===== src/rtl/mem_arbiter.sv =====
// rtl/mem_arbiter.sv - two-port (fetch/data) arbiter onto one single-outstanding memory port
//
// Purpose:
//   Arbitrates a fetch port and a data port onto a single memory port with
//   exactly one transaction outstanding. The winner's fields are latched in
//   IDLE and held on m_* until the memory grants.
//
// Configuration:
//   MEM_ARBITER_ROUND_ROBIN_EN - when defined, simultaneous requests alternate
//   between requesters (the one that was not granted last wins). When
//   undefined, data always beats fetch.
//
// Ports:
//   clk, reset_n                  clock, asynchronous active-low reset
//   i_req/i_addr                  fetch request in
//   i_gnt/i_rvalid/i_rdata        fetch grant, response pulse, read data
//   d_req/d_we/d_be/d_addr/d_wdata data request in
//   d_gnt/d_rvalid/d_rdata        data grant, response pulse, read data
//   m_req/m_we/m_be/m_addr/m_wdata memory request out
//   m_gnt/m_rvalid/m_rdata        memory grant, response, read data in
//   busy                          high whenever a transaction is in flight

module mem_arbiter (
  input  logic        clk,
  input  logic        reset_n,
  input  logic        i_req,
  input  logic [31:0] i_addr,
  output logic        i_gnt,
  output logic        i_rvalid,
  output logic [31:0] i_rdata,
  input  logic        d_req,
  input  logic        d_we,
  input  logic [3:0]  d_be,
  input  logic [31:0] d_addr,
  input  logic [31:0] d_wdata,
  output logic        d_gnt,
  output logic        d_rvalid,
  output logic [31:0] d_rdata,
  output logic        m_req,
  output logic        m_we,
  output logic [3:0]  m_be,
  output logic [31:0] m_addr,
  output logic [31:0] m_wdata,
  input  logic        m_gnt,
  input  logic        m_rvalid,
  input  logic [31:0] m_rdata,
  output logic        busy
);

  typedef enum logic [1:0] {
    IDLE = 2'd0,
    REQ  = 2'd1,
    RESP = 2'd2
  } state_t;

  state_t      state, state_nxt;

  // owner_q: 1 = data port owns the transaction, 0 = fetch port
  logic        owner_q;
  logic        we_q;
  logic [3:0]  be_q;
  logic [31:0] addr_q;
  logic [31:0] wdata_q;

  logic        pick_data;

`ifdef MEM_ARBITER_ROUND_ROBIN_EN
  // last_owner_q uses the same encoding as owner_q; reset value is fetch so
  // the first contested arbitration goes to data.
  logic        last_owner_q;

  always_comb begin
    pick_data = d_req;
    if (i_req && d_req) begin
      pick_data = ~last_owner_q;
    end
  end
`else
  assign pick_data = d_req;
`endif

  always_ff @(posedge clk or negedge reset_n) begin
    if (!reset_n) begin
      state   <= IDLE;
      owner_q <= 1'b0;
      we_q    <= 1'b0;
      be_q    <= 4'h0;
      addr_q  <= 32'h0;
      wdata_q <= 32'h0;
`ifdef MEM_ARBITER_ROUND_ROBIN_EN
      last_owner_q <= 1'b0;
`endif
    end else begin
      state <= state_nxt;
      if (state == IDLE && (i_req || d_req)) begin
        owner_q <= pick_data;
        we_q    <= pick_data ? d_we    : 1'b0;
        be_q    <= pick_data ? d_be    : 4'hF;
        addr_q  <= pick_data ? d_addr  : i_addr;
        wdata_q <= pick_data ? d_wdata : 32'h0;
      end
`ifdef MEM_ARBITER_ROUND_ROBIN_EN
      if (state == REQ && m_gnt) begin
        last_owner_q <= owner_q;
      end
`endif
    end
  end

  // Read data is a pure pass-through; only the owner's rvalid qualifies it.
  assign i_rdata = m_rdata;
  assign d_rdata = m_rdata;
  assign busy    = (state != IDLE);

  always_comb begin
    state_nxt = state;
    m_req     = 1'b0;
    m_we      = 1'b0;
    m_be      = 4'h0;
    m_addr    = 32'h0;
    m_wdata   = 32'h0;
    i_gnt     = 1'b0;
    d_gnt     = 1'b0;
    i_rvalid  = 1'b0;
    d_rvalid  = 1'b0;
    case (state)
      IDLE: begin
        // m_rvalid is deliberately not looked at here.
        if (i_req || d_req) begin
          state_nxt = REQ;
        end
      end
      REQ: begin
        m_req   = 1'b1;
        m_we    = we_q;
        m_be    = be_q;
        m_addr  = addr_q;
        m_wdata = wdata_q;
        if (m_gnt) begin
          i_gnt = ~owner_q;
          d_gnt = owner_q;
          // A response coinciding with the grant completes immediately.
          if (m_rvalid) begin
            i_rvalid  = ~owner_q;
            d_rvalid  = owner_q;
            state_nxt = IDLE;
          end else begin
            state_nxt = RESP;
          end
        end
      end
      RESP: begin
        if (m_rvalid) begin
          i_rvalid  = ~owner_q;
          d_rvalid  = owner_q;
          state_nxt = IDLE;
        end
      end
      default: state_nxt = IDLE;
    endcase
  end

endmodule

===== config.mk =====
export PLATFORM = ihp-sg13g2
export DESIGN_NAME = mem_arbiter
export DESIGN_NICKNAME = d
export VERILOG_FILES = /design/src/rtl/mem_arbiter.sv
export SDC_FILE = /design/constraint.sdc
export NUM_CORES = 1
export LEC_CHECK = 0
export BUFFER_PORTS_ARGS = -buffer_cell sg13g2_buf_1
export CORE_MARGIN = 20
export CORE_UTILIZATION = 48
export CTS_BUF_LIST = sg13g2_buf_16
export CTS_CLUSTER_DIAMETER = 150
export DETAILED_ROUTE_END_ITERATION = 8
export PLACE_DENSITY = 0.86
export SLEW_MARGIN = 40
export SYNTH_ARGS = -nofsm -noshare
export SYNTH_HDL_FRONTEND = slang
export SYNTH_SLANG_ARGS = --single-unit

===== constraint.sdc =====
create_clock -name clk -period 1.3 [get_ports clk]
set_input_delay 0.065 -clock clk [delete_from_list [all_inputs] [get_ports clk]]
set_output_delay 0.065 -clock clk [all_outputs]
set_load 0.05 [all_outputs]

==> results_dict.tcl, run 1 <==
set metrics [dict create \
    min_period_ps 1200 \
    wl_per_cell_um 28.7 \
    grt_overflow 0 \
    slowest_delay_ps 220 \
    gp_congestion 0.581 \
    yosysWarnings 1 \
    max_freq_mhz 830 \
    critPathLaunchType "register" \
    taps 0 \
    placedInstanceArea_mm2 0.00874 \
    postLayoutCellArea_mm2 0.00959 \
    post-cts-setup-buffers 0 \
    yosysUniqueCellTypes 20 \
    grt_pass1_vias 3446 \
    cts_sinks 72 \
    violations "max-fanout violations" \
    floorplan.initialDensity_pct 49.6 \
    synth.most_common_cell "buf_1" \
    rr_endpoint "wdata_q[31]$_DFFE_PN0P_" \
    rows 31 \
    clkPwrFrac_pct 21.0 \
    syn_inst 424 \
    drc 0 \
    setup_viol 0 \
    synth-seq-area-share_pct 50.4 \
    end_kind "output port" \
    htreeDepth 4 \
    ys.flop_type "dfrbpq_1" \
    ys_ff_latch 72 \
    grt_max_degree 17 \
    synth_common_cells "79 x buf_1, 72 x dfrbpq_1, 64 x mux2_1, 45 x inv_1, 39 x nor2_1" \
    swShare_pct 32.3 \
    worstPathArrival_ps 1140 \
    vias 3310 \
    numCtsBuffers 17 \
    reg2reg_depth 6 \
    drt_wl_total_um 17100 \
    dp_hpwl_um 14300 \
    ios 278 \
    synth_nets 563 \
    internal_power_mw 8.54 \
    path_cells "nand2b_2, buf_1, buf_1, nor2_1, buf_1" \
    power_frac_seq_pct 36.7 \
    drv_slew 0 \
    syn_area_per_cell_um2 16.5 \
    combPwrFrac_pct 42.3 \
    antenna_found_initial 0 \
    fin_tns_setup_ps 0 \
    die_h_um 161 \
    cp_common_cell "buf_1" \
    tightest_slew_ps 235 \
    p_leak_nw 378 \
    layout.nets 728 \
    grt_use_total_pct 9.01 \
    coreArea_mm2 0.0141 \
    syn2layout_area_growth_pct 37.1 \
    crit_path_top_delay_cell "buf_1" \
    cts_tree "done" \
    skew_ps 3.00 \
    vias_per_cell 5.56 \
    clock_latency_ps 210 \
    cts_buffer_depth 2 \
    switching_power_mw 4.07 \
    finalHoldViolCount 0 \
    power_mw 12.6 \
    p_per_area_mw_per_mm2 1310 \
    die_w_um 161 \
    yosys.area.top_type "dfrbpq_1" \
    crit_end "m_wdata[25]" \
    drive_gt1_share_pct 13.4 \
    status "complete, but fails checks" \
    drv_fanout 1 \
    numPortBuffers 181 \
    synth_area_leaders "dfrbpq_1 50%, mux2_1 17%, buf_1 8.2%, o21ai_1 4.4%, and2_1 4.3%" \
    maxSlewHeadroom_pct 90.6 \
    clkTransAtPathRegs_ps 20 \
    path_class "reg -> out" \
    ff2ff_setup_slack_ps 130 \
    yosysTopAreaCellShare_pct 50.4 \
    worstPathRequired_ps 1240 \
    critPathTopFamily "buffers and inverters" \
    root_buffer "buf_16" \
    path_depth 5 \
    ir_drop_uv 20300 \
    firstDrtPassIters 4 \
    fp.dieArea_mm2 0.0258 \
    ant_nets 0 \
    cp-startpoint "state[1]$_DFFE_PN0P_" \
    initialDrtViolationCount 154 \
    hp-class "in -> reg" \
    place_ws_ps 140 \
    synth_area_mm2 0.00700 \
    rsz0062_at_grt "no" \
    path_buf_inv 3 \
    r2r_start "state[0]$_DFFE_PN0P_" \
    cp_max_fo 7 \
    period_share_pct 92.6 \
    grt_pass1_wl_um 25900 \
    fin_ws_ps 95.9 \
    cap_violations 0 \
    n_antenna_cell 0 \
]
sequential cells by signal, indices dropped and copies added, names as in the netlist:
signal and flops:
addr_q 32, wdata_q 32, be_q 4, state 2, owner_q 1, we_q 1
placed cells by master, fill, tap and decap left out, drive strengths merged:
| master | synthesis | routed |
|---|---|---|
| a21o | 1 | 1 |
| nor2b | 2 | 2 |
| a21oi | 1 | 1 |
| inv | 45 | 53 |
| dlygate4sd3 | 0 | 1 |
| nand2b | 2 | 2 |
| o21ai | 34 | 34 |
| and2 | 33 | 33 |
| nand3 | 33 | 33 |
| buf | 89 | 251 |
| mux2 | 64 | 64 |
| dfrbpq | 72 | 72 |
| a22oi | 4 | 4 |
| nor3 | 2 | 2 |
| nor2 | 40 | 40 |
| and3 | 2 | 2 |
cells by family after synthesis:
group                  count (synthesis)  synth area share, %
and+or+nand+nor                      114                 14.0
muxes                                 64                 16.6
AOI/OAI and AO/OA                     40                 5.34
DFF                                   72                 50.4
buffers and inverters                134                 13.7
power by group through the flow:
| stage | sequential, mW | combinational [mW] | clock [mW] |
|---|---|---|---|
| 3_5_place_dp | 4.65 | 5.31 | 0 |
| 2_1_floorplan | 4.55 | 3.44 | 0 |
| 4_1_cts | 4.63 | 5.34 | 2.68 |
| 3_3_place_gp | 4.61 | 5.18 | 0 |
| 6_report | 4.63 | 5.33 | 2.65 |
| 5_1_grt | 4.68 | 5.64 | 2.78 |
final cells by class:
class | instances | area, µm²
clock buffer | 17 | 771
clock inverter | 8 | 43.5
fill | 638 | 4520
inverter | 45 | 247
multi-input combinational | 218 | 2520
sequential | 72 | 3530
timing repair buffer | 235 | 2490
worst min-delay path by stage:
stage | from | endpoint | depth (start not counted)
6_report | d_be[0] | be_q[0]$_DFFE_PN0P_ | 3
5_1_grt | d_wdata[4] | wdata_q[4]$_DFFE_PN0P_ | 3
4_1_cts | m_rvalid | state[1]$_DFFE_PN0P_ | 2
3_5_place_dp | m_rdata[18] | d_rdata[18] | 0
3_3_place_gp | m_rdata[18] | d_rdata[18] | 0
2_1_floorplan | m_rvalid | state[1]$_DFFE_PN0P_ | 1
worst reg2reg max path, stage delays in order, from the launching register on:
cell and delay [ps]:
dfrbpq_1 200, nor2_2 70, buf_1 180, buf_1 210
buf_1 200, nand3_1 110, o21ai_1 60
metal layers:
layer   vias up  GRT usage (%)  wire length (µm)
Metal1     1705              -                 -
Metal2     1495           25.4             10000
Metal3      110           11.7              6330
Metal4        0          0.791               721
Metal5        -              0                 0
metrics by stage:
step	util [%]	hold slack, ps	std cells
2_1_floorplan	-	121	424
3_3_place_gp	61.9	130	569
3_5_place_dp	61.9	130	569
4_1_cts	67.7	0.0829	594
5_1_grt	68.0	16.7	595
6_report	68.0	26.6	595
what timing repair did:
action	in CTS	in global routing
endpoints found under the hold margin	0	1
setup endpoints to repair	8	24
cloned	0	0
hold buffers	0	1
gates resized for setup	1	11
(Power assumes the default switching activity.)
==> run 2, diff against run 1 <==
--- a/constraint.sdc
+++ b/constraint.sdc
@@ -3,2 +3,2 @@
 set_output_delay 0.065 -clock clk [all_outputs]
-set_load 0.05 [all_outputs]
+set_load 0.01 [all_outputs]
==> results_dict.tcl, run 2 (synthesized netlist as in run 1, its figures left out) <==
set metrics [dict create \
    critPathLaunchType "register" \
    drc 0 \
    antenna_found_initial 0 \
    rr_endpoint "wdata_q[26]$_DFFE_PN0P_" \
    rows 31 \
    final_core_util_pct 62.6 \
    final_cell_mix "222 x buf_1, 72 x dfrbpq_1, 64 x mux2_1, 52 x inv_1, 39 x nor2_1" \
    rsz0062_at_grt "no" \
    initialDrtViolationCount 140 \
    grtUsagemetal2_pct 23.0 \
    power_mw 10.2 \
    worstPathRequired_ps 1240 \
    post-cts-setup-buffers 0 \
    cts_buffer_depth 2 \
    fillers 710 \
    finalHoldViolCount 0 \
    taps 0 \
    die_h_um 161 \
    vias 3242 \
    grt_pass1_vias 3380 \
    maxSlewHeadroom_pct 90.8 \
    cp-startpoint "state[1]$_DFFE_PN0P_" \
    drive_gt1_share_pct 5.23 \
    end_kind "output port" \
    drv_slew 0 \
    clkTransAtPathRegs_ps 20 \
    crit_end "m_addr[28]" \
    vias_per_cell 5.47 \
    tightest_slew_ps 232 \
    setup_viol 0 \
    metal3_usage_pct 11.6 \
    clock_latency_ps 210 \
    grt_use_total_pct 8.36 \
    ios 278 \
    cts_tree "done" \
    hp-class "in -> reg" \
    coreArea_mm2 0.0141 \
    layout.nets 726 \
    dp_hpwl_um 13300 \
    drt_wl_total_um 16000 \
    grt_max_degree 17 \
    worstPathArrival_ps 1100 \
    n_antenna_cell 0 \
    reg.largest.list "addr_q (32), wdata_q (32), be_q (4)" \
    placedInstanceArea_mm2 0.00799 \
    path_class "reg -> out" \
    drv_fanout 1 \
    r2r_start "state[0]$_DFFE_PN0P_" \
    gp_congestion 0.579 \
    numPortBuffers 181 \
    skew_ps 11.4 \
    cap_violations 0 \
    fp.dieArea_mm2 0.0258 \
    reg2reg_depth 6 \
    cp_max_fo 8 \
    p_per_area_mw_per_mm2 1150 \
    ff2ff_setup_slack_ps 200 \
    root_buffer "buf_16" \
    top_usage_layer "Metal2" \
    postLayoutCellArea_mm2 0.00884 \
    grt_pass1_wl_um 24400 \
    p_leak_nw 392 \
    final_common_cell "buf_1" \
    fin_tns_setup_ps 0 \
    whs_ps 21.0 \
    die_w_um 161 \
    max_freq_mhz 859 \
    floorplan.initialDensity_pct 49.6 \
    firstDrtPassIters 4 \
    cts_sinks 72 \
    status "complete, but fails checks" \
    ant_nets 0 \
    metal4_usage_pct 0.281 \
    grt_overflow 0 \
    ir_drop_uv 14700 \
    period_share_pct 89.6 \
    syn2layout_area_growth_pct 26.3 \
    violations "max-fanout violations" \
    numCtsBuffers 17 \
    min_period_ps 1160 \
    wl_per_cell_um 26.9 \
    htreeDepth 4 \
]
-- run 2: cell types whose count changed in the layout (fill, tap and decap cells not counted), sizes merged --
cell and delta:
buf -2
-- run 2: worst min-delay path by stage --
stage                           start                      end  slack [ps]  cells after the start
after global routing             d_we         we_q$_DFFE_PN0P_         0.8                      3
after floorplan              m_rvalid     state[1]$_DFFE_PN0P_         120                      1
final                     d_wdata[30]  wdata_q[30]$_DFFE_PN0P_          20                      3
after global placement    m_rdata[18]              d_rdata[18]         130                      0
after CTS                  d_wdata[5]   wdata_q[5]$_DFFE_PN0P_           7                      3
after detailed placement  m_rdata[18]              d_rdata[18]         130                      0
-- run 2: final cells by class --
type / count / area [µm²] / area share, %
Sequential cell: 72 / 3530 / 39.9
Multi-Input combinational cell: 218 / 2520 / 28.5
Timing Repair Buffer: 233 / 1730 / 19.6
Clock buffer: 17 / 771 / 8.73
Inverter: 45 / 247 / 2.79
Clock inverter: 8 / 43.5 / 0.493
-- run 2: layer usage --
metal,vias to the layer above,routed length (µm)
Metal1,1698,-
Metal2,1466,9270
Metal3,78,6370
Metal4,0,338
Metal5,-,0
-- run 2: stage by stage --
step	instances	setup WS, ps
finish	593	135
floorplan	424	392
global route	593	2.98
CTS	592	4.09
global placement	567	157
detailed placement	567	117
-- run 2: where the power goes --
| group | total, mW | switching, mW | internal (mW) |
|---|---|---|---|
| combinational | 2.90 | 1.57 | 1.32 |
| clock | 2.65 | 0.744 | 1.90 |
| sequential | 4.63 | 0.257 | 4.37 |
| total | 10.2 | 2.58 | 7.60 |
-- run 2: what timing repair did --
| item | in CTS | in global routing |
|---|---|---|
| gates resized for setup | 1 | 4 |
| endpoints found under the setup margin | 12 | 21 |
| hold buffers | 0 | 1 |
| hold endpoints to repair | 0 | 1 |
-- run 2: critical path, cell delays in order, from the launching register on --
cell	delay, ps
dfrbpq_1	190
nand2b_2	150
inv_2	110
buf_1	110
buf_2	120
and2_1	110
buf_1	100
